**config.mk**
```make
export PLATFORM = asap7
export DESIGN_NAME = button_repeat_conditioner_flat
export DESIGN_NICKNAME = d
export VERILOG_FILES = /design/src/rtl/button_repeat_conditioner_if.sv /design/src/rtl/button_repeat_conditioner.sv /design/src/flat_wrapper.sv
export SDC_FILE = /design/constraint.sdc
export NUM_CORES = 1
export LEC_CHECK = 0
export BUFFER_PORTS_ARGS = -buffer_cell BUFx2_ASAP7_75t_R
export CORE_MARGIN = 2
export CORE_UTILIZATION = 50
export CORNER = BC
export DETAILED_ROUTE_END_ITERATION = 6
export GPL_TIMING_DRIVEN = 0
export HOLD_SLACK_MARGIN = 10.0
export PLACE_DENSITY_LB_ADDON = 0.2
export SYNTH_ARGS = -nofsm -noshare
export SYNTH_HDL_FRONTEND = slang
export SYNTH_SLANG_ARGS = --single-unit
```
**constraint.sdc**
```tcl
# times in ps, capacitances in fF
create_clock -name clk -period 290 [get_ports clk]
set_clock_uncertainty 15 [all_clocks]
set_input_delay 29 -clock clk [delete_from_list [all_inputs] [get_ports clk]]
set_output_delay 29 -clock clk [all_outputs]
set_load 1 [all_outputs]
```
**src/rtl/button_repeat_conditioner_if.sv**
```systemverilog
// Button bundle between the raw board buttons and the cursor controller:
// raw inputs and repeat enable in, debounced levels and press/repeat pulses out.
interface button_repeat_conditioner_if #(
  parameter int N_BTN = 4
);
  logic [N_BTN-1:0] btn_in;
  logic             repeat_en;
  logic [N_BTN-1:0] btn_level;
  logic [N_BTN-1:0] btn_pulse;

  modport master (
    output btn_in,
    output repeat_en,
    input  btn_level,
    input  btn_pulse
  );

  modport slave (
    input  btn_in,
    input  repeat_en,
    output btn_level,
    output btn_pulse
  );
endinterface

```
**src/rtl/button_repeat_conditioner.sv**
```systemverilog
// Per-button synchroniser, counter debouncer and hold-to-repeat pulse generator.
// Each channel emits a one-cycle pulse on press and on every auto-repeat.
module button_repeat_conditioner #(
  parameter int N_BTN           = 4,
  parameter int DEBOUNCE_CYCLES = 1_000_000,
  parameter int REPEAT_DELAY    = 50_000_000,
  parameter int REPEAT_RATE     = 10_000_000
) (
  input  logic                        clk,
  input  logic                        rst_n,
  button_repeat_conditioner_if.slave  bus
);

  localparam int DB_W   = $clog2(DEBOUNCE_CYCLES + 1);
  localparam int RP_MAX = (REPEAT_DELAY > REPEAT_RATE) ? REPEAT_DELAY : REPEAT_RATE;
  localparam int RP_W   = $clog2(RP_MAX + 1);

  localparam logic [DB_W-1:0] DB_LAST  = DB_W'(DEBOUNCE_CYCLES - 1);
  localparam logic [DB_W-1:0] DB_ZERO  = DB_W'(0);
  localparam logic [DB_W-1:0] DB_ONE   = DB_W'(1);
  localparam logic [RP_W-1:0] RD_LAST  = RP_W'(REPEAT_DELAY - 1);
  localparam logic [RP_W-1:0] RR_LAST  = RP_W'(REPEAT_RATE - 1);
  localparam logic [RP_W-1:0] RP_ZERO  = RP_W'(0);
  localparam logic [RP_W-1:0] RP_ONE   = RP_W'(1);

  localparam logic [1:0] ST_IDLE   = 2'd0;
  localparam logic [1:0] ST_DELAY  = 2'd1;
  localparam logic [1:0] ST_REPEAT = 2'd2;

  if (N_BTN < 1) begin : g_bad_nbtn
    $error("button_repeat_conditioner: N_BTN must be >= 1");
  end
  if (DEBOUNCE_CYCLES < 1) begin : g_bad_db
    $error("button_repeat_conditioner: DEBOUNCE_CYCLES must be >= 1");
  end
  if (REPEAT_DELAY < 1) begin : g_bad_rd
    $error("button_repeat_conditioner: REPEAT_DELAY must be >= 1");
  end
  if (REPEAT_RATE < 1) begin : g_bad_rr
    $error("button_repeat_conditioner: REPEAT_RATE must be >= 1");
  end

  logic [N_BTN-1:0] sync1_q;
  logic [N_BTN-1:0] sync2_q;
  logic [N_BTN-1:0] level_vec_s;
  logic [N_BTN-1:0] pulse_vec_s;

  // Two-flop synchroniser for the asynchronous button pins.
  always_ff @(posedge clk or negedge rst_n) begin
    if (!rst_n) begin
      sync1_q <= {N_BTN{1'b0}};
      sync2_q <= {N_BTN{1'b0}};
    end else begin
      sync1_q <= bus.btn_in;
      sync2_q <= sync1_q;
    end
  end

  for (genvar g = 0; g < N_BTN; g++) begin : g_ch
    logic [DB_W-1:0] db_cnt_q;
    logic [DB_W-1:0] db_cnt_d;
    logic            level_q;
    logic            level_d;
    logic [1:0]      state_q;
    logic [1:0]      state_d;
    logic [RP_W-1:0] rp_cnt_q;
    logic [RP_W-1:0] rp_cnt_d;
    logic            pulse_q;
    logic            pulse_d;
    logic            rise_s;
    logic            fall_s;

    // The stable level only flips after DEBOUNCE_CYCLES consecutive differing samples.
    always_comb begin
      db_cnt_d = db_cnt_q;
      level_d  = level_q;
      if (sync2_q[g] == level_q) begin
        db_cnt_d = DB_ZERO;
      end else if (db_cnt_q == DB_LAST) begin
        level_d  = sync2_q[g];
        db_cnt_d = DB_ZERO;
      end else begin
        db_cnt_d = db_cnt_q + DB_ONE;
      end
    end

    assign rise_s = ~level_q & level_d;
    assign fall_s = level_q & ~level_d;

    // Release wins over everything so no pulse can coincide with a falling level.
    always_comb begin
      state_d  = state_q;
      rp_cnt_d = rp_cnt_q;
      pulse_d  = 1'b0;
      if (fall_s) begin
        state_d  = ST_IDLE;
        rp_cnt_d = RP_ZERO;
      end else begin
        case (state_q)
          ST_IDLE: begin
            if (rise_s) begin
              pulse_d  = 1'b1;
              state_d  = ST_DELAY;
              rp_cnt_d = RP_ZERO;
            end else begin
              rp_cnt_d = RP_ZERO;
            end
          end
          ST_DELAY: begin
            if (!bus.repeat_en) begin
              rp_cnt_d = RP_ZERO;
            end else if (rp_cnt_q == RD_LAST) begin
              pulse_d  = 1'b1;
              state_d  = ST_REPEAT;
              rp_cnt_d = RP_ZERO;
            end else begin
              rp_cnt_d = rp_cnt_q + RP_ONE;
            end
          end
          ST_REPEAT: begin
            if (!bus.repeat_en) begin
              state_d  = ST_DELAY;
              rp_cnt_d = RP_ZERO;
            end else if (rp_cnt_q == RR_LAST) begin
              pulse_d  = 1'b1;
              rp_cnt_d = RP_ZERO;
            end else begin
              rp_cnt_d = rp_cnt_q + RP_ONE;
            end
          end
          default: begin
            state_d  = ST_IDLE;
            rp_cnt_d = RP_ZERO;
          end
        endcase
      end
    end

    // Channel state registers.
    always_ff @(posedge clk or negedge rst_n) begin
      if (!rst_n) begin
        db_cnt_q <= DB_ZERO;
        level_q  <= 1'b0;
        state_q  <= ST_IDLE;
        rp_cnt_q <= RP_ZERO;
        pulse_q  <= 1'b0;
      end else begin
        db_cnt_q <= db_cnt_d;
        level_q  <= level_d;
        state_q  <= state_d;
        rp_cnt_q <= rp_cnt_d;
        pulse_q  <= pulse_d;
      end
    end

    assign level_vec_s[g] = level_q;
    assign pulse_vec_s[g] = pulse_q;
  end

  assign bus.btn_level = level_vec_s;
  assign bus.btn_pulse = pulse_vec_s;

endmodule

```
**src/flat_wrapper.sv**
```systemverilog
// flat-port wrapper written by rule: the top's interface ports become plain ports
module button_repeat_conditioner_flat 
#(
  parameter int N_BTN           = 4,
  parameter int DEBOUNCE_CYCLES = 1_000_000,
  parameter int REPEAT_DELAY    = 50_000_000,
  parameter int REPEAT_RATE     = 10_000_000
)
  (clk, rst_n, bus_btn_in, bus_repeat_en, bus_btn_level, bus_btn_pulse);
  button_repeat_conditioner_if #(.N_BTN(N_BTN)) bus_i ();
  input  logic clk;
  input  logic rst_n;
  input wire logic [$bits(bus_i.btn_in)-1:0] bus_btn_in;
  input wire logic [$bits(bus_i.repeat_en)-1:0] bus_repeat_en;
  output wire logic [$bits(bus_i.btn_level)-1:0] bus_btn_level;
  output wire logic [$bits(bus_i.btn_pulse)-1:0] bus_btn_pulse;
  assign bus_i.btn_in = bus_btn_in;
  assign bus_i.repeat_en = bus_repeat_en;
  assign bus_btn_level = bus_i.btn_level;
  assign bus_btn_pulse = bus_i.btn_pulse;
  button_repeat_conditioner #(.N_BTN(N_BTN), .DEBOUNCE_CYCLES(DEBOUNCE_CYCLES), .REPEAT_DELAY(REPEAT_DELAY), .REPEAT_RATE(REPEAT_RATE)) u_core (.clk(clk), .rst_n(rst_n), .bus(bus_i));
endmodule
```
==> reports/results.ini, run 1 <==
[run_status]
outcome=completed

[sta]
maxSlewHeadroom=0.623
fin_crit_ps=285
max_slew.worst_pin.slew_ps=121
fmax_ghz=3.51
hold_viol_final=0
finalCritPeriodShare=0.984
slew_viol_final=0
setup_viol=0

[detailed_routing]
drt_iter0_markers=294
drc_errors=0
routedWlPerCell_um=1.72
ant_nets=0
finalWirelength_mm=2.56
route.vias.total=10300
first_pass_iters=4
avgViaCountPerCell=6.95

[yosys]
synth_seq_cells=208
synth_ff_type=DFFASRHQNx1
syn-instance-count=1012
syn_area_um2=155
netlist.area_leader.share=0.510
synth_area_leaders=DFFASRHQNx1 (51%), AND3x1 (7.8%), NAND2x1 (7.1%), OR3x1 (3.7%), XOR2x2 (3.5%)
yosysSeqAreaShare=0.510
avgSynthCellArea_um2=0.153
synth_area_leader_cell=DFFASRHQNx1
ys_warn_count=1
synthArstFlopShare=1.00
synth_cell_types=33

[finish]
drive_above_1_share=0.273
post-route-util=0.605
n_antenna_cell=0
final_nets=1346
area.growth.synth_to_final_pct=18.1
mostFrequentLayoutCells=DFFASRHQNx1 (208), TIEHIx1 (208), AND3x1 (138)

[grt]
overflow=0
grt_pass1_vias=9613
grtUsageTotal=0.0666
grt_pass1_wl_mm=4.34
grtUsagem4=0.0117
grt_use_m2=0.159
grt_max_degree=74
grt_busiest_layer=M2
m3_usage=0.140

[pwr]
pwr-share-clk=0.574
fin_total_pwr_w=0.00169
peakVddDrop_v=0.00343
p_int_w=0.00122
p_sw_w=0.000466
power_leakage_nw=87.9
combPwrFrac=0.062
p_sw_frac=0.276
seq_power_share=0.364
power_density_mw_per_mm2=9250

[floorplanning]
core_um2=302
ios=15
die_y_um=21.6
die_x_um=21.6
start_util=0.512
dieArea_um2=466
num_rows=64

[setup_path]
critPathCaptureType=flop
reg2regPathDepth=7
crit_required_ps=335
regToRegSetupSlack_ps=5
regToRegStartpoint=u_core.g_ch[2].rp_cnt_q[2]
crit_slowest_cell=OR5x2
crit_arrival_ps=330
worstSetupPathType=reg2reg
max_stage_delay_ps=48
r2r_end=u_core.g_ch[2].rp_cnt_q[22]
worst_setup_path_start_kind=flop
worstPathMaxFanout=9
cp_cell_sequence=OR5x2 -> OR4x1 -> BUFx2 -> OR3x2 -> OR3x1 -> XOR2x2 -> AND2x2

[clock_network]
cts-root-buf=BUFx4
clk_pin_slew_ps=13
clkSinkCount=208
h-tree-depth=1
clkLatencyLatePin_ps=73
cts_tree=done
clk_path_buf_depth=3
cts_inserted_buffers=25

[run]
cap_violations=0

[place]
gp_congestion=0.544
portBuffers=14
hpwl_mm=1.73

[worst_hold_path]
hold_class=in2async

[what timing repair did]
item	CTS	global route
setup buffers	18	21
endpoints found under the hold margin	121	0
pin swaps	5	9
endpoints found under the setup margin	69	81
resized for setup	4	5
hold buffers	37	0
[power groups by stage]
stage	Combinational, W	Sequential, W	Clock [W]
after floorplan	0.0000514	0.000632	0
after global placement	0.0000769	0.000633	0
after detailed placement	0.0000832	0.000633	0
after CTS	0.000101	0.000616	0.000984
after global routing	0.000113	0.000614	0.00102
final	0.000105	0.000615	0.000970
[flip-flops by register name, indices dropped and copies added, names as in the netlist]
signal	count
u_core.g_ch.db_cnt_q	80
u_core.g_ch.state_q	8
u_core.g_ch.rp_cnt_q	104
u_core.sync2_q	4
u_core.g_ch.level_q	4
u_core.g_ch.pulse_q	4
u_core.sync1_q	4
[worst max path at each step]
stage                          startpoint                          end  slack, ps
2_1_floorplan  u_core.g_ch[3].rp_cnt_q[0]  u_core.g_ch[3].rp_cnt_q[25]        0.2
3_5_place_dp   u_core.g_ch[2].db_cnt_q[0]  u_core.g_ch[2].rp_cnt_q[20]        -15
6_report       u_core.g_ch[2].rp_cnt_q[2]  u_core.g_ch[2].rp_cnt_q[22]          5
5_1_grt        u_core.g_ch[0].db_cnt_q[3]  u_core.g_ch[0].rp_cnt_q[17]       -0.6
3_3_place_gp                        rst_n  u_core.g_ch[3].rp_cnt_q[21]        -26
4_1_cts        u_core.g_ch[1].db_cnt_q[2]   u_core.g_ch[1].rp_cnt_q[1]        0.6
[critical path: cells and delay by family (launching register included)]
kind	cells	cell delay (ps)
flops	1	47
buf+inv	1	22
simple gates	5	156
xor+xnor	1	27
[synthesized netlist by cell type, types with 13 or more instances]
library cell and number:
DFFASRHQNx1 208, INVx1 65, AND3x1 138, AND4x1 15
OA21x2 13, NAND2x1 125, OR5x1 29, BUFx2 31
NOR2x1 18, OR2x2 54, OA211x2 17, OR3x1 65
AND2x2 55, OR4x1 44, OAI21x1 45, XOR2x2 34
[metal layers]
layer | routed length, um | up-vias
M1 | - | 3970
M2 | 1020 | 5922
M3 | 1320 | 371
M4 | 146 | 55
M5 | 63 | 0
M6 | 0 | 0
M7 | 0 | -
[final cells by class]
cell class | count | area, um^2
Fill cell | 1593 | 120
Sequential cell | 208 | 78.8
Multi-Input combinational cell | 703 | 70.2
Tie cell | 208 | 9.10
Timing Repair Buffer | 93 | 8.12
Clock buffer | 43 | 6.65
Tap cell | 128 | 3.73
Buffer | 35 | 3.09
Inverter | 65 | 2.84
Clock inverter | 2 | 0.190
[stage by stage]
stage / cell area (um^2) / worst slack (ps) / hold WS, ps / instances / setup TNS, ps
6_report: 183 / 4.73 / 13.1 / 1485 / 0
5_1_grt: 183 / -0.586 / 11.3 / 1485 / -2.76
4_1_cts: 181 / 0.595 / 12.0 / 1464 / 0
3_5_place_dp: 170 / -15.2 / 15.2 / 1364 / -488
3_3_place_gp: 169 / -25.6 / 15.2 / 1361 / -3295
2_1_floorplan: 164 / 0.161 / -2.90 / 1219 / 0
[logic make-up after synthesis]
family | synth area share
xor gates and xnor gates | 0.0456
and+or+nand+nor | 0.336
DFF | 0.510
other | 0.000283
AOI/OAI and AO/OA | 0.0723
buffers and inverters | 0.0367
No activity file was read; power rests on OpenSTA's default activity.
==> inputs of run 2 (changes only) <==
--- a/config.mk
+++ b/config.mk
@@ -12,7 +12,7 @@
 export DETAILED_ROUTE_END_ITERATION = 6
 export GPL_TIMING_DRIVEN = 0
 export HOLD_SLACK_MARGIN = 10.0
-export PLACE_DENSITY_LB_ADDON = 0.2
+export PLACE_DENSITY = 0.7
 export SYNTH_ARGS = -nofsm -noshare
 export SYNTH_HDL_FRONTEND = slang
 export SYNTH_SLANG_ARGS = --single-unit
==> reports/results.ini, run 2 (synthesized netlist as in run 1, its figures left out) <==
[grt]
grt_pass1_wl_mm=4.26  ; -1.8%
grt_pass1_vias=9307  ; -3.2%
grt_max_degree=64  ; -14%
grtUsageTotal=0.0656  ; -0.00102
overflow=0  ; unchanged

[finish]
area.growth.synth_to_final_pct=18.8
largest_reg_flops=104  ; unchanged
regMostFlops=u_core.g_ch.rp_cnt_q
largestRegisters=u_core.g_ch.rp_cnt_q x104, u_core.g_ch.db_cnt_q x80, u_core.g_ch.state_q x8
drive_above_1_share=0.271  ; -0.00201
final.fill_count=1574  ; -1.2%
n_antenna_cell=0  ; unchanged
final_area_um2=184  ; +0.55%
final_nets=1343  ; -0.22%
mostFrequentLayoutCells=DFFASRHQNx1 (208), TIEHIx1 (208), AND3x1 (138)

[floorplanning]
start_util=0.512  ; unchanged
die_y_um=21.6  ; unchanged
dieArea_um2=466  ; unchanged
ios=15  ; unchanged
num_rows=64  ; unchanged
die_x_um=21.6  ; unchanged
core_um2=302  ; unchanged

[setup_path]
r2r_end=u_core.g_ch[3].db_cnt_q[15]
reg2regPathDepth=7  ; unchanged
cp_num_cells=7  ; unchanged
crit_arrival_ps=331  ; about the same
cp_top_family=simple AND/OR/NAND/NOR gates
regToRegSetupSlack_ps=-0.2  ; -5 ps
critPathCaptureType=flop
crit_required_ps=331  ; -4 ps
cp_cell_sequence=OR5x1 -> BUFx3 -> OR4x1 -> OR3x1 -> OR4x1 -> XNOR2x2 -> AND2x2
endpoint=u_core.g_ch[3].db_cnt_q[15]
crit_slowest_cell=DFFASRHQNx1
worst_setup_path_start_kind=flop
path_common_cell=OR4x1
worstPathMaxFanout=5  ; -4
worstSetupPathType=reg2reg
regToRegStartpoint=u_core.g_ch[3].db_cnt_q[0]
worst-path-buf-inv=1  ; unchanged
max_stage_delay_ps=53  ; +4 ps
worstSetupStartpoint=u_core.g_ch[3].db_cnt_q[0]

[worst_hold_path]
hold_class=in2async

[sta]
finalCritPeriodShare=1.00  ; +0.0170
fin_crit_ps=290  ; +4.94 ps
maxSlewHeadroom=0.460  ; -0.163
hold_viol_final=0  ; unchanged
rsz0062_at_grt=true
setup_viol=1  ; +1
fmax_ghz=3.45  ; -1.7%
max_slew.worst_pin.slew_ps=173  ; +52.1 ps
fin_ws_ps=-0.214  ; -4.94 ps
timing.hold.ws_ps=14.7  ; +1.60 ps
tns_ps=-0.214  ; -0.214 ps
slew_viol_final=0  ; unchanged

[run_status]
violations=negative setup slack
outcome=finished, violations left

[detailed_routing]
drt_iter0_markers=286  ; -2.7%
first_pass_iters=4  ; unchanged
avgViaCountPerCell=6.96  ; +0.13%
finalWirelength_mm=2.57  ; +0.47%
route.vias.total=10300  ; +0.058%
routedWlPerCell_um=1.73  ; +0.54%
drc_errors=0  ; unchanged
ant_nets=0  ; unchanged

[place]
portBuffers=14  ; unchanged
gp_congestion=0.552  ; +1.4%
dpl_cell_area_um2=170  ; unchanged
hpwl_mm=1.71  ; -0.74%

[clock_network]
clkSinkCount=208  ; unchanged
clk_pin_slew_ps=13  ; about the same
clkLatencyLatePin_ps=73  ; about the same
h-tree-depth=1  ; unchanged
cts_tree=done
cts-root-buf=BUFx4
clk_path_buf_depth=3  ; unchanged
cts_inserted_buffers=26  ; +4.0%

[pwr]
peakVddDrop_v=0.00360  ; +4.9%
power_leakage_nw=88.8  ; +1.0%
power_density_mw_per_mm2=9960  ; +7.7%

[run]
cap_violations=0  ; unchanged

run 2: per-stage QoR:
step           instances   util  setup slack, ps  power [W]
6_report            1484  0.608           -0.214    0.00183
5_1_grt             1484  0.608            -3.01    0.00189
4_1_cts             1464  0.601           0.0976    0.00184
3_5_place_dp        1364  0.561            -14.4   0.000716
3_3_place_gp        1361  0.558            -24.8   0.000710
2_1_floorplan       1219      -            0.161   0.000683
run 2: tightest hold or removal path: cells and delay by family:
kind | cells | cell delay, ps
buffers and inverters | 5 | 101
run 2: worst min-delay path by stage:
stage / start / endpoint / cells after the start
after floorplan: rst_n / u_core.g_ch[0].db_cnt_q[0] / 0
after global placement: bus_btn_in[3] / u_core.sync1_q[3] / 1
after detailed placement: bus_btn_in[1] / u_core.sync1_q[1] / 1
after CTS: u_core.sync1_q[3] / u_core.sync2_q[3] / 1
after global routing: rst_n / u_core.g_ch[1].db_cnt_q[17] / 5
final: rst_n / u_core.g_ch[1].db_cnt_q[17] / 5
run 2: final cells by class:
cell class	instances	area, um^2	share of cell area
sequential	208	78.8	0.429
inverter	65	2.84	0.0155
tap	128	3.73	0.0203
timing repair buffer	89	7.84	0.0427
clock inverter	3	0.248	0.00135
clock buffer	45	7.77	0.0423
buffer	35	3.22	0.0175
multi-input combinational	703	70.2	0.382
tie	208	9.10	0.0495
run 2: timing repair:
item                                   in CTS  in global routing
setup endpoints to repair                  68                 71
endpoints found under the hold margin     185                  0
setup buffers                              16                 20
resized for setup                           3                  5
hold buffers                               36                  0
pin swaps                                   5                 11
run 2: layer usage:
metal | share of wire | global-route usage | up-vias | routed length, um
M7 | 0 | 0 | - | 0
M6 | 0 | 0 | 0 | 0
M5 | 0.023 | 0.0119 | 0 | 60
M4 | 0.062 | 0.0117 | 60 | 159
M3 | 0.52 | 0.138 | 406 | 1330
M2 | 0.39 | 0.156 | 5892 | 1010
M1 | - | - | 3966 | -
run 2: power breakdown:
| group | leakage (nW) | switching [W] | total (W) | internal [W] |
|---|---|---|---|---|
| logic | 60.9 | 0.0000697 | 0.000106 | 0.0000362 |
| registers | 20.9 | 0.00000570 | 0.000615 | 0.000609 |
| clock network | 7.05 | 0.000404 | 0.00111 | 0.000705 |
| total | 88.8 | 0.000480 | 0.00183 | 0.00135 |
==> inputs of run 3 (changes only) <==
--- a/config.mk
+++ b/config.mk
@@ -16,3 +16,4 @@
 export SYNTH_ARGS = -nofsm -noshare
 export SYNTH_HDL_FRONTEND = slang
 export SYNTH_SLANG_ARGS = --single-unit
+export TNS_END_PERCENT = 1
==> reports/results.ini, run 3 (synthesized netlist as in run 1, its figures left out) <==
[run_status]
outcome=completed

[sta]
max_slew.worst_pin.slew_ps=171  ; -2.17 ps
finalCritPeriodShare=0.997  ; -0.00343
fmax_ghz=3.46  ; +0.34%
maxSlewHeadroom=0.467  ; +0.00678
tns_ps=0  ; +0.214 ps
timing.hold.ws_ps=15.0  ; +0.313 ps
rsz0062_at_grt=true
fin_crit_ps=289  ; -0.994 ps
fin_ws_ps=0.780  ; +0.994 ps
setup_viol=0  ; -1
hold_viol_final=0  ; unchanged
slew_viol_final=0  ; unchanged

[grt]
grt_use_m2=0.155  ; -0.00125
grt_pass1_vias=9265  ; -0.45%
grt_busiest_layer=M2
grtUsageTotal=0.0653  ; -0.000341
grt_pass1_wl_mm=4.24  ; -0.59%
grtUsagem4=0.0117  ; unchanged
overflow=0  ; unchanged
m3_usage=0.138  ; -0.000450
grt_max_degree=64  ; unchanged

[finish]
largest_reg_flops=104  ; unchanged
mostFrequentLayoutCells=DFFASRHQNx1 (208), TIEHIx1 (208), AND3x1 (138)
largestRegisters=u_core.g_ch.rp_cnt_q x104, u_core.g_ch.db_cnt_q x80, u_core.g_ch.state_q x8
final_nets=1339  ; -0.30%
drive_above_1_share=0.271  ; about the same
regMostFlops=u_core.g_ch.rp_cnt_q
n_antenna_cell=0  ; unchanged
area.growth.synth_to_final_pct=18.5

[floorplanning]
num_rows=64  ; unchanged
ios=15  ; unchanged
core_um2=302  ; unchanged
start_util=0.512  ; unchanged
die_x_um=21.6  ; unchanged
die_y_um=21.6  ; unchanged
dieArea_um2=466  ; unchanged

[detailed_routing]
wl_m3_mm=1.32  ; -0.83%
route.vias.total=10200  ; -0.83%
first_pass_iters=4  ; unchanged
drc_errors=0  ; unchanged
wl_m2_mm=1.01  ; -0.69%
ant_nets=0  ; unchanged
avgViaCountPerCell=6.92  ; -0.56%
routedWlPerCell_um=1.72  ; -0.43%
wl_m4_um=161  ; +1.3%
drt_iter0_markers=268  ; -6.3%
finalWirelength_mm=2.55  ; -0.70%

[setup_path]
crit_arrival_ps=342  ; +11 ps
crit_required_ps=343  ; +12 ps
endpoint=u_core.g_ch[2].rp_cnt_q[25]
r2r_end=u_core.g_ch[2].rp_cnt_q[25]
worst_setup_path_start_kind=flop
regToRegSetupSlack_ps=0.8  ; about the same
reg2regPathDepth=8  ; +1
worstSetupPathType=reg2reg
worstSetupStartpoint=u_core.g_ch[2].db_cnt_q[3]
critPathCaptureType=flop
worstPathMaxFanout=10  ; +5
regToRegStartpoint=u_core.g_ch[2].db_cnt_q[3]

[pwr]
combPwrFrac=0.057  ; about the same
pwr-share-clk=0.606  ; about the same
p_sw_w=0.000479  ; about the same
p_int_w=0.00135  ; about the same
power_density_mw_per_mm2=9980  ; +0.21%
power_leakage_nw=88.2  ; -0.68%
peakVddDrop_v=0.00361  ; +0.33%
p_sw_frac=0.262  ; about the same
seq_power_share=0.336  ; about the same

[clock_network]
clk_pin_slew_ps=12  ; about the same
cts-root-buf=BUFx4
clkSinkCount=208  ; unchanged
cts_inserted_buffers=26  ; unchanged
cts_tree=done
h-tree-depth=1  ; unchanged
clkLatencyLatePin_ps=73  ; about the same
clk_path_buf_depth=3  ; unchanged

[place]
gp_congestion=0.552  ; unchanged
portBuffers=14  ; unchanged
hpwl_mm=1.71  ; unchanged
dp_slack_ps=-14.4  ; unchanged

[run]
cap_violations=0  ; unchanged

[worst_hold_path]
hold_class=in2async

==> run 3: worst min-delay path by stage <==
stage | startpoint | end | slack (ps)
after floorplan | rst_n | u_core.g_ch[0].db_cnt_q[0] | -3
after global placement | bus_btn_in[3] | u_core.sync1_q[3] | 15
after detailed placement | bus_btn_in[1] | u_core.sync1_q[1] | 15
after CTS | u_core.sync1_q[3] | u_core.sync2_q[3] | 15
after global routing | rst_n | u_core.g_ch[1].db_cnt_q[17] | 12
final | rst_n | u_core.g_ch[1].db_cnt_q[17] | 15
==> run 3: worst max-delay path: stages, from the launching register on <==
cell and delay (ps):
DFFASRHQNx1 46, OR5x1 43, OR5x1 32, OR4x2 37, OR3x1 29, OA211x2 32, BUFx6f 15, BUFx6f 16
AND2x2 16
==> run 3: repair_timing <==
item	in CTS	in global routing
hold endpoints to repair	185	0
resized for setup	9	8
pin swaps	8	15
setup buffers	9	23
hold buffers	36	0
endpoints found under the setup margin	68	85
==> run 3: layout make-up <==
type,count,area (um^2)
multi-input cells,703,70.2
fillers,1573,119
clock buffers,45,7.77
well taps,128,3.73
plain buffers,35,3.13
clock inverters,3,0.248
inverters,65,2.84
repair buffers,85,7.44
tie cells,208,9.10
flip-flops and latches,208,78.8
==> run 3: per-stage QoR <==
| stage | cell area [um^2] | total power [W] | cells | util |
|---|---|---|---|---|
| after floorplan | 164 | 0.000683 | 1219 | - |
| after global placement | 169 | 0.000710 | 1361 | 0.558 |
| after detailed placement | 170 | 0.000716 | 1364 | 0.561 |
| after CTS | 181 | 0.00184 | 1457 | 0.599 |
| after global routing | 183 | 0.00188 | 1480 | 0.606 |
| final | 183 | 0.00183 | 1480 | 0.606 |
==> run 3: routing by layer <==
layer | part of all wire | vias to the layer above
M7 | 0 | -
M6 | 0 | 0
M5 | 0.023 | 0
M4 | 0.063 | 58
M3 | 0.52 | 407
M2 | 0.39 | 5815
M1 | - | 3958
==> run 3: power groups by stage <==
stage | Clock [W] | Combinational, W | Sequential, W
3_3_place_gp | 0 | 0.0000770 | 0.000633
3_5_place_dp | 0 | 0.0000833 | 0.000633
6_report | 0.00111 | 0.000105 | 0.000615
4_1_cts | 0.00112 | 0.000100 | 0.000616
2_1_floorplan | 0 | 0.0000514 | 0.000632
5_1_grt | 0.00116 | 0.000112 | 0.000615
